--- src/rtl/uart_rx_axis_fifo.sv ---
// FWFT receive FIFO between a non-stallable UART RX byte stream and an AXI-Stream master.
// Optional statistics counters (err_count, drop_count) are built when UART_RX_FIFO_STATS_EN is defined.
module uart_rx_axis_fifo #(
    parameter int DEPTH        = 16,
    parameter int DROP_ERRORED = 1
) (
    input  logic                     aclk,
    input  logic                     areset,
    input  logic [7:0]               s_tdata,
    input  logic                     s_tuser,
    input  logic                     s_tvalid,
    output logic [7:0]               m_tdata,
    output logic                     m_tuser,
    output logic                     m_tvalid,
    input  logic                     m_tready,
    output logic [$clog2(DEPTH):0]   fill_level,
    output logic                     overflow,
    input  logic                     overflow_clr,
    output logic [15:0]              err_count,
    output logic [15:0]              drop_count
);
    localparam int AW = $clog2(DEPTH);

    logic [8:0]  mem [DEPTH];
    logic [AW:0] wr_ptr;
    logic [AW:0] rd_ptr;
    logic        empty;
    logic        full;
    logic        pop;
    logic        accept;
    logic        push;
    logic        ovf_drop;

    assign empty    = (wr_ptr == rd_ptr);
    assign full     = (wr_ptr[AW] != rd_ptr[AW]) && (wr_ptr[AW-1:0] == rd_ptr[AW-1:0]);
    assign m_tvalid = !empty;
    assign {m_tuser, m_tdata} = mem[rd_ptr[AW-1:0]];

    assign pop      = m_tvalid && m_tready;
    assign accept   = s_tvalid && !(s_tuser && (DROP_ERRORED != 0));
    // A full FIFO still takes the byte when the head leaves in the same cycle.
    assign push     = accept && (!full || pop);
    assign ovf_drop = accept && full && !pop;

    always_ff @(posedge aclk) begin
        if (push) begin
            mem[wr_ptr[AW-1:0]] <= {s_tuser, s_tdata};
        end
    end

    always_ff @(posedge aclk) begin
        if (areset) begin
            wr_ptr     <= '0;
            rd_ptr     <= '0;
            fill_level <= '0;
            overflow   <= 1'b0;
        end else begin
            if (push) begin
                wr_ptr <= wr_ptr + 1'b1;
            end
            if (pop) begin
                rd_ptr <= rd_ptr + 1'b1;
            end
            if (push && !pop) begin
                fill_level <= fill_level + 1'b1;
            end else if (pop && !push) begin
                fill_level <= fill_level - 1'b1;
            end
            // Set has priority over a coincident clear.
            if (ovf_drop) begin
                overflow <= 1'b1;
            end else if (overflow_clr) begin
                overflow <= 1'b0;
            end
        end
    end

`ifdef UART_RX_FIFO_STATS_EN
    always_ff @(posedge aclk) begin
        if (areset) begin
            err_count  <= '0;
            drop_count <= '0;
        end else begin
            if (s_tvalid && s_tuser && (err_count != 16'hFFFF)) begin
                err_count <= err_count + 16'd1;
            end
            if (ovf_drop && (drop_count != 16'hFFFF)) begin
                drop_count <= drop_count + 16'd1;
            end
        end
    end
`else
    assign err_count  = 16'd0;
    assign drop_count = 16'd0;
`endif

endmodule

--- config.mk ---
export PLATFORM = ihp-sg13g2
export DESIGN_NAME = uart_rx_axis_fifo
export DESIGN_NICKNAME = d
export VERILOG_FILES = /design/src/rtl/uart_rx_axis_fifo.sv
export SDC_FILE = /design/constraint.sdc
export NUM_CORES = 1
export LEC_CHECK = 0
export ABC_AREA = 1
export BUFFER_PORTS_ARGS = -buffer_cell sg13g2_buf_2
export CAP_MARGIN = 20
export CORE_MARGIN = 20
export CORE_UTILIZATION = 51
export DETAILED_ROUTE_END_ITERATION = 12
export PLACE_DENSITY = 0.72
export SLEW_MARGIN = 20
export SYNTH_ARGS = -nofsm -noshare
export SYNTH_HDL_FRONTEND = slang
export SYNTH_SLANG_ARGS = --single-unit
--- constraint.sdc ---
create_clock -name aclk -period 2.8 [get_ports aclk]
set_clock_uncertainty 0.15 [all_clocks]
set_input_delay 0.14 -clock aclk [delete_from_list [all_inputs] [get_ports aclk]]
set_output_delay 0.14 -clock aclk [all_outputs]
set_load 0.005 [all_outputs]
--- ihp-sg13g2_excerpts/config.mk ---
# Some lines of ihp-sg13g2/config.mk
# The design's config.mk overrides what is set with ?=.
export DONT_USE_CELLS += \
sg13g2_lgcp_1 \
sg13g2_sighold \
sg13g2_slgcp_1 \
sg13g2_dfrbp_2
export MIN_ROUTING_LAYER    ?= Metal2
export MAX_ROUTING_LAYER    ?= Metal5
--- ihp-sg13g2_excerpts/tech.lef ---
# Some lines of ihp-sg13g2/lef/sg13g2_tech.lef
LAYER Metal1
  TYPE ROUTING ;
  DIRECTION HORIZONTAL ;
  PITCH 0.42 ;
  WIDTH 0.16 ;
END Metal1
LAYER Metal2
  TYPE ROUTING ;
  DIRECTION VERTICAL ;
  PITCH 0.48 ;
  WIDTH 0.20 ;
END Metal2
LAYER Metal3
  TYPE ROUTING ;
  DIRECTION HORIZONTAL ;
  PITCH 0.42 ;
  WIDTH 0.20 ;
END Metal3
LAYER Metal4
  TYPE ROUTING ;
  DIRECTION VERTICAL ;
  PITCH 0.48 ;
  WIDTH 0.20 ;
END Metal4
LAYER Metal5
  TYPE ROUTING ;
  DIRECTION HORIZONTAL ;
  PITCH 0.42 ;
  WIDTH 0.20 ;
END Metal5
# Some lines of ihp-sg13g2/lef/sg13g2_stdcell.lef
SITE CoreSite
  CLASS CORE ;
  SIZE 0.48 BY 3.78 ;
END CoreSite
--- ihp-sg13g2_excerpts/setRC.tcl ---
# Some lines of ihp-sg13g2/setRC.tcl
# Resistance in kohm and capacitance in pF, per um of wire. Final timing uses extracted values instead.
set_layer_rc -layer Metal2 -resistance 2.53519E-03 -capacitance 1.69121E-04
set_layer_rc -layer Metal3 -resistance 1.54329E-03 -capacitance 1.82832E-04
set_layer_rc -layer Metal4 -resistance 6.31424E-04 -capacitance 1.66454E-04
set_layer_rc -layer Metal5 -resistance 6.84051E-04 -capacitance 8.57431E-05
set_wire_rc -signal -resistance 2.07259E-03 -capacitance 1.73072E-04
set_wire_rc -clock -resistance 2.48603E-03 -capacitance 1.44812E-04
--- ihp-sg13g2_excerpts/cells.lib ---
/* Excerpt of the cell library that the flow read, with its values unchanged. It holds, for a
   selection of cell families, the type with the most total area after synthesis (run 1). It also
   covers part of the worst setup path after layout (run 1). Some of that path's arcs have their
   delay table, with only the index points near the path's slews and loads. Where several tables fit
   an arc's edges, the slowest sets its delay; tables that set no delay on this path are left out.
   Everything else is left out. */
/* ihp-sg13g2/lib/sg13g2_stdcell_typ_1p20V_25C.lib */
library (sg13g2_stdcell_typ_1p20V_25C) {
  delay_model : table_lookup;
  capacitive_load_unit (1,pf);
  leakage_power_unit : "1pW";
  time_unit : "1ns";
  voltage_unit : "1V";
  input_threshold_pct_fall : 50;
  input_threshold_pct_rise : 50;
  nom_temperature : 25;
  nom_voltage : 1.2;
  output_threshold_pct_fall : 50;
  output_threshold_pct_rise : 50;
  slew_lower_threshold_pct_fall : 20;
  slew_lower_threshold_pct_rise : 20;
  slew_upper_threshold_pct_fall : 80;
  slew_upper_threshold_pct_rise : 80;
  operating_conditions (sg13g2_stdcell_typ_1p20V_25C) {
    process : 1;
    temperature : 25;
    voltage : 1.2;
  }
  lu_table_template (TIMING_DELAY_7x7ds1) {
    variable_1 : input_net_transition;
    variable_2 : total_output_net_capacitance;
  }
  cell (sg13g2_a21oi_1) {
    area : 9.072;
    cell_leakage_power : 114.477;
    pin (Y) {
      direction : "output";
      function : "!((A1*A2)+B1)";
      max_capacitance : 0.3;
      timing () {
        related_pin : "B1";
        timing_sense : negative_unate;
        timing_type : combinational;
        when : "(A1 * !A2)";
        cell_fall (TIMING_DELAY_7x7ds1) {
          index_1 ("0.0966, 0.174, 0.3294");
          index_2 ("0.001, 0.0234");
          values ( \
            "0.0440485, 0.120523", \
            "0.0556424, 0.155019", \
            "0.0705636, 0.206756" \
          );
        }
      }
    }
    pin (A1) {
      direction : "input";
      capacitance : 0.00301392;
      rise_capacitance : 0.00298592;
      fall_capacitance : 0.00304192;
    }
    pin (A2) {
      direction : "input";
      capacitance : 0.00304949;
      rise_capacitance : 0.00309582;
      fall_capacitance : 0.00300316;
    }
    pin (B1) {
      direction : "input";
      capacitance : 0.00287829;
      rise_capacitance : 0.0029488;
      fall_capacitance : 0.00280779;
    }
  }
  cell (sg13g2_buf_1) {
    area : 7.2576;
    cell_leakage_power : 110.317;
    pin (X) {
      direction : "output";
      function : "A";
      max_capacitance : 0.3;
      timing () {
        related_pin : "A";
        timing_sense : positive_unate;
        timing_type : combinational;
        cell_rise (TIMING_DELAY_7x7ds1) {
          index_1 ("0.0966, 0.174, 0.3294");
          index_2 ("0.001, 0.0234, 0.039, 0.0648");
          values ( \
            "0.0829743, 0.149228, 0.192875, 0.26469", \
            "0.103788, 0.170779, 0.214343, 0.286279", \
            "0.132908, 0.202704, 0.246186, 0.317797" \
          );
        }
      }
    }
    pin (A) {
      direction : "input";
      capacitance : 0.00226339;
      rise_capacitance : 0.00229273;
      fall_capacitance : 0.00223405;
    }
  }
  cell (sg13g2_dfrbpq_1) {
    area : 48.9888;
    cell_leakage_power : 510.516;
    pin (Q) {
      direction : "output";
      function : "IQ";
      max_capacitance : 0.3;
    }
    pin (CLK) {
      direction : "input";
      capacitance : 0.00276968;
      rise_capacitance : 0.00296935;
      fall_capacitance : 0.00253673;
    }
    pin (D) {
      direction : "input";
      capacitance : 0.00141962;
      rise_capacitance : 0.00140953;
      fall_capacitance : 0.00142972;
    }
    pin (RESET_B) {
      direction : "input";
      capacitance : 0.00508666;
      rise_capacitance : 0.00509659;
      fall_capacitance : 0.00507838;
    }
    ff (IQ,IQN) {
      clear : "RESET_B'";
      clocked_on : "CLK";
      next_state : "D";
    }
  }
  cell (sg13g2_inv_1) {
    area : 5.4432;
    pin (Y) {
      direction : "output";
      function : "!(A)";
      max_capacitance : 0.3;
      timing () {
        related_pin : "A";
        timing_sense : negative_unate;
        timing_type : combinational;
        cell_rise (TIMING_DELAY_7x7ds1) {
          index_1 ("0.0186, 0.0966");
          index_2 ("0.0234, 0.039");
          values ( \
            "0.0848969, 0.128137", \
            "0.127379, 0.172342" \
          );
        }
      }
    }
    pin (A) {
      direction : "input";
      capacitance : 0.00286745;
      rise_capacitance : 0.0029192;
      fall_capacitance : 0.00281571;
    }
  }
  cell (sg13g2_nand2_1) {
    area : 7.2576;
    cell_leakage_power : 81.2456;
    pin (Y) {
      direction : "output";
      function : "!(A*B)";
      max_capacitance : 0.3;
      timing () {
        related_pin : "A";
        timing_sense : negative_unate;
        timing_type : combinational;
        cell_fall (TIMING_DELAY_7x7ds1) {
          index_1 ("0.0186, 0.0966");
          index_2 ("0.001, 0.0234, 0.039");
          values ( \
            "0.0301493, 0.124142, 0.187883", \
            "0.0529312, 0.165599, 0.230177" \
          );
        }
      }
    }
    pin (A) {
      direction : "input";
      capacitance : 0.00288593;
      rise_capacitance : 0.00292764;
      fall_capacitance : 0.00284422;
    }
    pin (B) {
      direction : "input";
      capacitance : 0.00297812;
      rise_capacitance : 0.00309603;
      fall_capacitance : 0.0028602;
    }
  }
  cell (sg13g2_o21ai_1) {
    area : 9.072;
    cell_leakage_power : 126.64;
    pin (Y) {
      direction : "output";
      function : "!((A1+A2)*B1)";
      max_capacitance : 0.3;
      timing () {
        related_pin : "B1";
        timing_sense : negative_unate;
        timing_type : combinational;
        when : "(!A1 * A2)";
        cell_rise (TIMING_DELAY_7x7ds1) {
          index_1 ("0.0186, 0.0966");
          index_2 ("0.001, 0.0234, 0.039");
          values ( \
            "0.0262113, 0.103863, 0.156151", \
            "0.049992, 0.147256, 0.200681" \
          );
        }
      }
    }
    pin (A1) {
      direction : "input";
      capacitance : 0.00337155;
      rise_capacitance : 0.00346418;
      fall_capacitance : 0.00327892;
    }
    pin (A2) {
      direction : "input";
      capacitance : 0.0033406;
      rise_capacitance : 0.00352754;
      fall_capacitance : 0.00315366;
    }
    pin (B1) {
      direction : "input";
      capacitance : 0.00320963;
      rise_capacitance : 0.00329962;
      fall_capacitance : 0.00311964;
    }
  }
}
== Word level (Yosys, flattened, before mapping) ==
Memory sizes are Yosys's and may differ from the RTL's. A register that Yosys moved wholly into a read port is not among the register bits.
Index checks and enable logic that the tools add are counted.
Widths: inputs -> output; s select.

* Register bits after elaboration: 16
* Latch bits: 0
* Bits in writable memories: 144
* Bits in read-only memories: 0
* Input port bits: 14
* Memories kept: 1

* Add/subtract/negate cells: 4
* Multipliers: 0
* Div/mod/pow operators: 0
* Magnitude comparators: 0
* Equality and inequality tests: 3
* Shift-type cells: 0
* Mux-type cells: 8
* Bitwise logic cells: 0
* Reductions and logical operators: 16

{| class="wikitable"
|+ Memory list
! memory !! words !! bits a word !! read ports !! clocked after memory_dff !! wr ports !! RTL line !! RTL
|-
| mem || 16 || 9 || 1 || 1 || 1 || 24 || <nowiki>logic [8:0] mem [DEPTH];</nowiki>
|}

{| class="wikitable"
|+ Operators with widths
! cell !! number
|-
| $add 5x1->5 const B || 3
|-
| $mux 5 || 2
|-
| $logic_and 1x1->1 || 8
|-
| $mux 4 || 2
|-
| $eq 5x5->1 || 1
|-
| $logic_not 1->1 || 5
|-
| $sub 5x1->5 const B || 1
|-
| $eq 4x4->1 || 1
|-
| $mux 1 || 4
|-
| $reduce_bool 2->1 || 2
|-
| $logic_or 1x1->1 || 1
|-
| $ne 1x1->1 || 1
|}

== Longest topological paths before layout ==
Gate-level depths: netlist (run 1).

* Depth in word-level cells: 9
* Mapped depth: 16

== Worst setup path before layout (run 1) ==
OpenSTA, ideal clock, no wires.

* Path type: reg-to-reg
* Start: register wr_ptr[1]
* End: register fill_level[4]
* Setup time: 0.118 ns
* Arrival: 1.259 ns
* Path slack: 1.274 ns
* Cell stages (with the launch flop): 15
* Period minus slack after synthesis: 1.526 ns
* Cell sequence: dfrbpq_1 -> xnor2_1 -> nand2_1 -> nor2_2 -> nand2_2 -> nand2_2 -> nand2_2 -> xnor2_1 -> nor2b_2 -> nand2_2 -> nand2_1 -> nand2_2 -> nand2_1 -> nand2b_2 -> nor2b_2

* Word-level cells in the longest chain between the ends: 8
* Elaborated cells between the ends (all ways): 14

{| class="wikitable"
|+ RTL lines
! element !! RTL line !! RTL
|-
| start, declared || 25 || <nowiki>logic [AW:0] wr_ptr;</nowiki>
|-
| start signal, assigned || 59 || <nowiki>wr_ptr <= wr_ptr + 1'b1;</nowiki>
|-
| $eq 5x5->1 (*) || 34 || <nowiki>assign empty = (wr_ptr == rd_ptr);</nowiki>
|-
| $logic_not 1->1 (*) || 36 || <nowiki>assign m_tvalid = !empty;</nowiki>
|-
| via m_tvalid || 14 || <nowiki>output logic m_tvalid,</nowiki>
|-
| $logic_and 1x1->1 (*) || 39 || <nowiki>assign pop = m_tvalid && m_tready;</nowiki>
|-
| $logic_or 1x1->1 || 42 || <nowiki>assign push = accept && (!full || pop);</nowiki>
|-
| $logic_and 1x1->1 || 42 ||
|-
| $logic_not 1->1 || 66 || <nowiki>end else if (pop && !push) begin</nowiki>
|-
| $logic_and 1x1->1 || 66 ||
|-
| $reduce_bool 2->1 (no line) || n/a ||
|-
| end signal, assigned || 65 || <nowiki>fill_level <= fill_level + 1'b1;</nowiki>
|-
| end signal, assigned || 67 || <nowiki>fill_level <= fill_level - 1'b1;</nowiki>
|-
| end, declared || 16 || <nowiki>output logic [$clog2(DEPTH):0] fill_level,</nowiki>
|}

The timed path passes the listed nets; every way through them passes the cells marked *.
A chain may end at the register's enable or synchronous reset.

== Use of the excerpt's cells after synthesis (run 1) ==
{| class="wikitable"
|+ Cells by type
! cell !! number !! area of all instances (µm²)
|-
| dfrbpq_1 || 164 || 8034.2
|-
| o21ai_1 || 179 || 1623.9
|-
| nand2_1 || 182 || 1320.9
|-
| a21oi_1 || 70 || 635.0
|-
| buf_1 || 69 || 500.8
|-
| inv_1 || 78 || 424.6
|-
| types not in the excerpt (21) || 204 || 2061.0
|-
| total || 946 || 14600.4
|}

== Slew, load and delay along the final worst setup path (run 1) ==
With extracted wires. A load is pins plus wire; the timer also models wire resistance, so a delay can differ from the table's value at that load.

* Path type: reg-to-output
* Launch clock arrival: 0.3631 ns

{| class="wikitable"
|+ Arcs
! cell !! arc !! transitions !! input wire delay (ns) !! slew at the input (ns) !! fanout !! output load (pF) !! arc delay (ns)
|-
| dfrbpq_1 || CLK to Q || rise to fall || 0.0000 || 0.0239 || 8 || 0.0276 || 0.2210
|-
| inv_1 || A to Y || fall to rise || 0.0002 || 0.0904 || 4 || 0.0280 || 0.1370
|-
| buf_1 || A to X || rise to rise || 0.0001 || 0.1241 || 7 || 0.0323 || 0.1814
|-
| buf_1 || A to X || rise to rise || 0.0004 || 0.1374 || 8 || 0.0510 || 0.2370
|-
| buf_1 || A to X || rise to rise || 0.0014 || 0.2124 || 5 || 0.0229 || 0.1771
|-
| a21oi_1 || B1 to Y || rise to fall || 0.0003 || 0.1015 || 1 || 0.0044 || 0.0565
|-
| o21ai_1 || B1 to Y || fall to rise || 0.0000 || 0.0660 || 1 || 0.0149 || 0.0960
|-
| nand3_1 || A to Y || rise to fall || 0.0004 || 0.1788 || 1 || 0.0074 || 0.1344
|-
| nand3_1 || B to Y || fall to rise || 0.0001 || 0.1055 || 1 || 0.0102 || 0.0923
|-
| nand2_1 || A to Y || rise to fall || 0.0002 || 0.0922 || 1 || 0.0069 || 0.0810
|-
| buf_2 || A to X || fall to fall || 0.0001 || 0.0610 || 1 || 0.0074 || 0.0894
|}

* Arrival: 1.8697 ns
* Data required time: 2.5100 ns
* Path slack: 0.6403 ns

==> impl_metrics.ini, run 1 <==
[placement]
portBuffers = 29
gp_congestion = 0.5290
dp_hpwl_mm = 21.20
dp.cells = 1158

[route]
dr.pass1.iters = 4
via_count = 6787
wl_per_cell_um = 23.09
ant_nets = 0
drt_iter0_drc = 359
drcViolationCount = 0
drt-total-wl_mm = 28.26
vias_per_cell = 5.545

[cells_and_area]
layout-drive-gt1-share_pct = 9.150
syn_to_final_growth_pct = 21.69
layout_commonest_cell = nand2_1
instances_no_fill = 1224
layout_common_cells = nand2_1 (182), o21ai_1 (179), dfrbpq_1 (164), tiehi (164), inv_1 (82)
antenna_cells = 0
fin_nets = 1236

[clock_network]
insertion_delay_ns = 0.37
clock_sinks = 164
cts_resized = 0
cts.path.max_buffers = 3
root_buffer = buf_8
cts.htree.levels = 5
cts_tree = built
numCtsBuffers = 49
path_clk_slew_ns = 0.02

[setup_path]
r2r_slack_ns = 0.99
critPathMaxFanout = 8
worstReg2RegStart = wr_ptr[1]
worst_setup_path_start_kind = register
reg2reg_depth = 9
cpMostUsedCell = buf_1
slowest_delay_ns = 0.24
critPathCaptureType = output port
crit_chain = inv_1, buf_1, buf_1, buf_1, a21oi_1, o21ai_1, nand3_1, nand3_1, nand2_1, buf_2
arrival_ns = 1.87
cp_slowest_cell = buf_1
crit_required_ns = 2.51
critPathKind = register to output port
rr_endpoint = mem[0][7]

[hold_path]
hold_end = mem[14][8]
hold_path_depth = 2
worstHoldStart = mem[14][8]
hold_path.class = register to register

[synth]
syn_inst = 946
synth_area_mm2 = 0.01460
synth_comb_area_leader = simple AND/OR/NAND/NOR gates
yosys.area_share.simple_pct = 19.81
synth.mux.area_fraction_pct = 0
synth-compound-area-share_pct = 15.69
synth_xor_area_share_pct = 0.7953
synth.avg_cell_area_um2 = 15.43
seq_area_frac_synth_pct = 55.03
synth.distinct_cells = 27
synth-seq-cells = 164
synth_warnings = 1

[pwr]
leakagePower_nw = 739.9
vdd_drop_max_uv = 4203
power_density_mw_per_mm2 = 349.1

[sta]
max_slew_margin_pct = 81.43
rsz0062_at_grt = false
fmax_mhz = 463.0
hold_ws_ns = 0.1190
timing.final.crit_share_pct = 77.13
report.final.slew_viol_count = 0
drv_fanout = 1
finalSetupTns_ns = 0
finalSetupViolations = 0
worst-slew-pin-transition_ns = 0.4657
finalHoldViolations = 0
period_needed_ns = 2.160

[floorplan]
fp.dieH_um = 209.2
boundaryPins = 62
start_util_pct = 51.96
die_w_um = 209.2
rows = 44
coreArea_mm2 = 0.02810
tap_cells = 0
die_area_mm2 = 0.04376

[outcome]
outcome = complete, but fails checks
failed_checks = fanout limit

[grt]
grt_overflow = 0
antenna_found_initial = 0
grt_pass1_vias = 6664
grt.total_usage_pct = 8.695
grt_pass1_wl_mm = 44.24
grt_max_degree = 17

[run]
drv_cap = 0
## metrics by stage
| step | worst slack [ns] | cell area, µm² | total power (W) | util, % |
|---|---|---|---|---|
| final | 0.6403 | 17770 | 0.006203 | 63.22 |
| after floorplan | 1.274 | 16010 | 0.003613 | - |
| after global routing | 0.4844 | 17770 | 0.006396 | 63.22 |
| after CTS | 0.6228 | 17770 | 0.006215 | 63.22 |
| after global placement | 1.030 | 16030 | 0.003731 | 57.04 |
| after detailed placement | 1.017 | 16030 | 0.003739 | 57.04 |
## critical path, delay by kind of cell (launching register included)
family                 cells  cell delay [ns]
buffers and inverters      5             0.83
and+or+nand+nor            3             0.30
DFF                        1             0.22
AOI/OAI and AO/OA          2             0.16
## per-layer routing
layer	vias up	global-route usage (%)	wire, µm
Metal5	-	0	0
Metal1	3557	-	-
Metal4	0	0.1209	944
Metal2	3077	21.55	14710
Metal3	153	13.96	12610
## synth_stat cells (all sizes together)
cell | instances | area share [%]
and2 | 12 | 0.75
o21ai | 179 | 11
tiehi | 1 | 0.050
tielo | 1 | 0.050
xor2 | 3 | 0.30
inv | 81 | 3.1
nand2 | 203 | 11
xnor2 | 5 | 0.50
nor3 | 9 | 0.61
nand2b | 21 | 1.3
a22oi | 3 | 0.22
nor2 | 23 | 1.3
a21oi | 70 | 4.3
nand3 | 77 | 4.8
nor2b | 6 | 0.45
dfrbpq | 164 | 55
buf | 88 | 5.5
## state kept, by name, indices dropped and copies added, names as in the netlist, named ones only
name        count
fill_level      5
mem           144
overflow        1
rd_ptr          5
wr_ptr          5
## power breakdown
part	internal (W)	total, W	switching (W)
combinational	0.000164	0.000417	0.000253
clock	0.00170	0.00247	0.000771
sequential	0.00327	0.00332	0.0000447
## area by class of cell
type | instances | area [µm²]
inverter | 81 | 450.0
clock buffer | 49 | 1504
multi-input combinational | 611 | 5300
clock inverter | 4 | 21.77
fill | 1462 | 10330
sequential | 164 | 8034
tie | 196 | 1422
timing repair buffer | 119 | 1034
## timing repair
action	in CTS	in global routing
hold endpoints to repair	69	0
hold buffers	13	0
setup buffers	0	0
## how the worst max path moves through the flow
stage	to	slack, ns	cells past startpoint
floorplan	fill_level[4]	1.27	14
global placement	m_tdata[0]	1.03	10
detailed placement	m_tdata[5]	1.02	10
CTS	m_tdata[5]	0.62	10
global route	m_tdata[0]	0.48	10
finish	m_tdata[5]	0.64	10
## logic make-up (layout without fill, tap and decap cells)
group,Yosys count,after routing
flops,164,164
simple gates,351,351
xor+xnor,8,8
other cells,2,196
buf+inv,169,253
compound gates,252,252
Note: power is estimated with default switching activity, not from simulation.
==> run 2: changes to the inputs <==
Clock period 2.8 ns to 2.2 ns, I/O delays scaled along.
==> run 2 against run 1 <==
  * Sequential cell count unchanged
  * Power increased by 27%
  * The run still ends with fanout limit unresolved
  * Largest cell class unchanged
  * Cell count up 0.41%
==> impl_metrics.ini, run 2 (synthesized netlist as in run 1, its figures left out) <==
[route]
vias_per_cell = 5.527
drcViolationCount = 0
drt-total-wl_mm = 28.32
drt_iter0_drc = 326
wl_per_cell_um = 23.04
ant_nets = 0
dr.pass1.iters = 4
via_count = 6793

[placement]
portBuffers = 29
dp_hpwl_mm = 20.74
gp_congestion = 0.5290

[setup_path]
r2r_slack_ns = 0.46
rr_endpoint = wr_ptr[4]
critPathCaptureType = output port
critPathKind = register to output port
critPathMaxFanout = 8
worst_setup_path_start_kind = register
arrival_ns = 1.78
reg2reg_depth = 12
worstReg2RegStart = wr_ptr[1]
crit_required_ns = 1.94
crit_end = m_tdata[1]

[sta]
finalSetupTns_ns = 0
finalHoldViolations = 0
hold_ws_ns = 0.1260
rsz0062_at_grt = false
worst-slew-pin-transition_ns = 0.3748
max_slew_margin_pct = 85.05
period_needed_ns = 2.036
timing.final.crit_share_pct = 92.53
drv_fanout = 1
fmax_mhz = 491.2
finalSetupViolations = 0
report.final.slew_viol_count = 0

[cells_and_area]
largest_register_ffs = 144
layout-drive-gt1-share_pct = 9.276
syn_to_final_growth_pct = 21.96
layout_commonest_cell = nand2_1
antenna_cells = 0
layout_common_cells = nand2_1 (182), o21ai_1 (179), dfrbpq_1 (164), tiehi (164), inv_1 (82)
fin_nets = 1241

[clock_network]
cts_resized = 0
cts.path.max_buffers = 3
cts_setup_buffers = 0
numCtsBuffers = 49
root_buffer = buf_8
cts.htree.levels = 5
cts_tree = built
cts_hold_buf = 13
insertion_delay_ns = 0.37
clock_sinks = 164
path_clk_slew_ns = 0.03

[run]
drv_cap = 0

[floorplan]
boundaryPins = 62
start_util_pct = 51.96
tap_cells = 0
die_area_mm2 = 0.04376
rows = 44
die_w_um = 209.2
fp.dieH_um = 209.2
coreArea_mm2 = 0.02810

[hold_path]
hold_path.class = register to register

[grt]
grt_max_degree = 17
grt_pass1_wl_mm = 44.27
antenna_found_initial = 0
grt.total_usage_pct = 8.651
grt_pass1_vias = 6743
grt_overflow = 0

[outcome]
failed_checks = fanout limit
outcome = complete, but fails checks

[pwr]
power_density_mw_per_mm2 = 443.6
vdd_drop_max_uv = 7916
leakagePower_nw = 739.9
-- run 2: through the flow --
stage	utilization, %	cell area [µm²]	total power (W)	worst slack [ns]	std cells
floorplan	-	16010	0.004598	0.6735	1140
global placement	57.18	16070	0.004750	0.5392	1163
detailed placement	57.18	16070	0.004763	0.4715	1163
CTS	63.37	17810	0.007919	0.1560	1229
global route	63.37	17810	0.008131	0.01034	1229
finish	63.37	17810	0.007899	0.1644	1229
-- run 2: area by class of cell --
| type | instances | area [µm²] |
|---|---|---|
| repair buffers | 124 | 1074 |
| flip-flops and latches | 164 | 8034 |
| fillers | 1448 | 10290 |
| clock inverters | 4 | 21.77 |
| multi-input cells | 611 | 5300 |
| clock buffers | 49 | 1504 |
| inverters | 81 | 450.0 |
| tie cells | 196 | 1422 |
-- run 2: report_power, final --
group,internal [W],switching (W)
Sequential,0.00417,0.0000548
Clock,0.00216,0.000985
Combinational,0.000209,0.000324
-- run 2: worst max-delay path: stages, from the launching register on --
cell      delay, ns
dfrbpq_1       0.30
inv_1          0.19
buf_1          0.19
buf_1          0.18
nand3_1        0.09
nand3_1        0.11
and2_1         0.10
a22oi_1        0.11
buf_2          0.12
-- run 2: worst min path at each step --
stage	to	slack, ns	cells after the start	start
after floorplan	mem[13][0]	0.06	2	s_tdata[0]
after global placement	mem[12][8]	0.11	2	mem[12][8]
after detailed placement	mem[8][8]	0.11	2	mem[8][8]
after CTS	mem[15][1]	0.11	4	s_tdata[1]
after global routing	wr_ptr[2]	0.13	3	areset
final	mem[1][8]	0.13	2	mem[1][8]
-- run 2: routing by layer --
metal	global-route usage, %	vias up	wire length (µm)
Metal1	-	3568	-
Metal2	21.65	3093	14780
Metal3	13.77	132	12700
Metal4	0.06045	0	846
Metal5	0	-	0
==> run 3: changes to the inputs <==
Settings changed: PLACE_DENSITY 0.72 to 0.74.
Clock period 2.2 ns to 1.8 ns, I/O delays scaled along.
==> run 3 against run 2 <==
  * Non-clock buffer count rose by 8
  * The flow still finishes with violations (fanout limit)
  * Worst hold slack got worse by 0.057 ns
  * Sequential power rose by 22%
  * Critical path depth rose by 1
  * Clock power rose by 22%
  * First-iteration DRC count rose by 17%
  * Power rose by 23%
  * Register-to-register slack got worse by 0.36 ns
  * Count of clock-buffer cells in the layout did not move
  * Combinational power rose by 29%
==> impl_metrics.ini, run 3 (synthesized netlist as in run 1, its figures left out) <==
[route]
drcViolationCount = 0
wl_metal3_mm = 11.75
via_count = 6829
dr.pass1.iters = 4
top_layer_used = Metal4
drt-metal2-wl_mm = 14.51
wl_metal4_mm = 1.216
ant_nets = 0
drt-total-wl_mm = 27.48
vias_per_cell = 5.521
drt_iter0_drc = 382
wl_per_cell_um = 22.21

[cells_and_area]
stdcell_area_mm2 = 0.01801
instances_no_fill = 1237
antenna_cells = 0
fin_nets = 1249
largest_register_ffs = 144
layout-drive-gt1-share_pct = 12.13
syn_to_final_growth_pct = 23.38
layout_common_cells = nand2_1 (181), o21ai_1 (179), tiehi (164)
utilization_pct = 64.10
layout_commonest_cell = nand2_1

[setup_path]
critPathMaxFanout = 8
worst_setup_path_start_kind = register
critPathCaptureType = output port
critPathKind = register to output port
crit_required_ns = 1.56
arrival_ns = 1.49

[placement]
dp.cells = 1165
dp_hpwl_mm = 20.68
portBuffers = 29
place_area_mm2 = 0.01610
gp_congestion = 0.5388

[outcome]
outcome = complete, but fails checks
failed_checks = fanout limit

[pwr]
power_density_mw_per_mm2 = 538.3
leakagePower_nw = 734.5
vdd_drop_max_uv = 10740

[clock_network]
root_buffer = buf_8
insertion_delay_ns = 0.37
numCtsBuffers = 49
path_clk_slew_ns = 0.03
clock_sinks = 164
cts_tree = built
cts.path.max_buffers = 3
cts.htree.levels = 5

[grt]
grt_pass1_vias = 6718
antenna_found_initial = 0
grt_overflow = 0
grt_max_degree = 17
grt.total_usage_pct = 8.376
grt_pass1_wl_mm = 43.03

[hold_path]
hold_path.class = input port to register

[run]
drv_cap = 0

[floorplan]
tap_cells = 0
die_w_um = 209.2
boundaryPins = 62
rows = 44
die_area_mm2 = 0.04376
coreArea_mm2 = 0.02810
start_util_pct = 51.96
fp.dieH_um = 209.2

[sta]
period_needed_ns = 1.726
finalSetupViolations = 0
rsz0062_at_grt = true
worst-slew-pin-transition_ns = 0.4117
hold_ws_ns = 0.06935
drv_fanout = 1
report.final.slew_viol_count = 0
finalSetupTns_ns = 0
max_slew_margin_pct = 83.58
fmax_mhz = 579.3
finalHoldViolations = 0
timing.final.crit_share_pct = 95.91
run 3: routing by layer:
layer	global-route usage (%)	vias to the layer above
Metal2	21.51	3080
Metal3	12.76	167
Metal4	0.2519	0
Metal1	-	3582
Metal5	0	-
run 3: cell type report:
type	count	area [µm²]
clock buffer	49	1504
clock inverter	4	21.77
fill	1412	10090
inverter	81	457.2
multi-input combinational	611	5307
sequential	164	8038
tie	196	1422
timing repair buffer	132	1263
run 3: worst paths after layout:
kind              startpoint             to  slack (ns)  depth (start not counted)
setup / recovery    register     m_tdata[1]        0.07                          9
hold / removal      s_tvalid      wr_ptr[1]        0.07                          7
setup reg to reg   wr_ptr[1]  fill_level[4]        0.10                         14
hold reg to reg   mem[14][8]     mem[14][8]        0.12                          2
run 3: worst max-delay path: stages, from the launching register on:
cell and delay [ns]:
dfrbpq_2 0.21, inv_2 0.05, buf_4 0.12, buf_4 0.12, a21oi_1 0.04, o21ai_1 0.06
nand3_1 0.11, and2_1 0.11, a22oi_1 0.15, buf_2 0.13
run 3: report_power, final:
part           switching (W)  internal [W]  total [W]
Combinational       0.000406      0.000280   0.000687
Clock                0.00121       0.00264    0.00385
Sequential         0.0000658       0.00509    0.00516
run 3: what timing repair did:
action | 4_1_cts | 5_1_grt
pin swaps | 1 | 2
gates resized for setup | 18 | 20
endpoints found under the setup margin | 9 | 22
endpoints found under the hold margin | 85 | 0
gates cloned | 0 | 0
setup buffers | 0 | 4
hold buffers | 15 | 0
run 3: per-stage QoR:
step / total power, W / setup WS, ns
CTS: 0.009686 / 0.004553
global route: 0.009973 / -0.04798
detailed placement: 0.005821 / 0.09766
global placement: 0.005799 / 0.1829
finish: 0.009696 / 0.07364
floorplan: 0.005620 / 0.2735
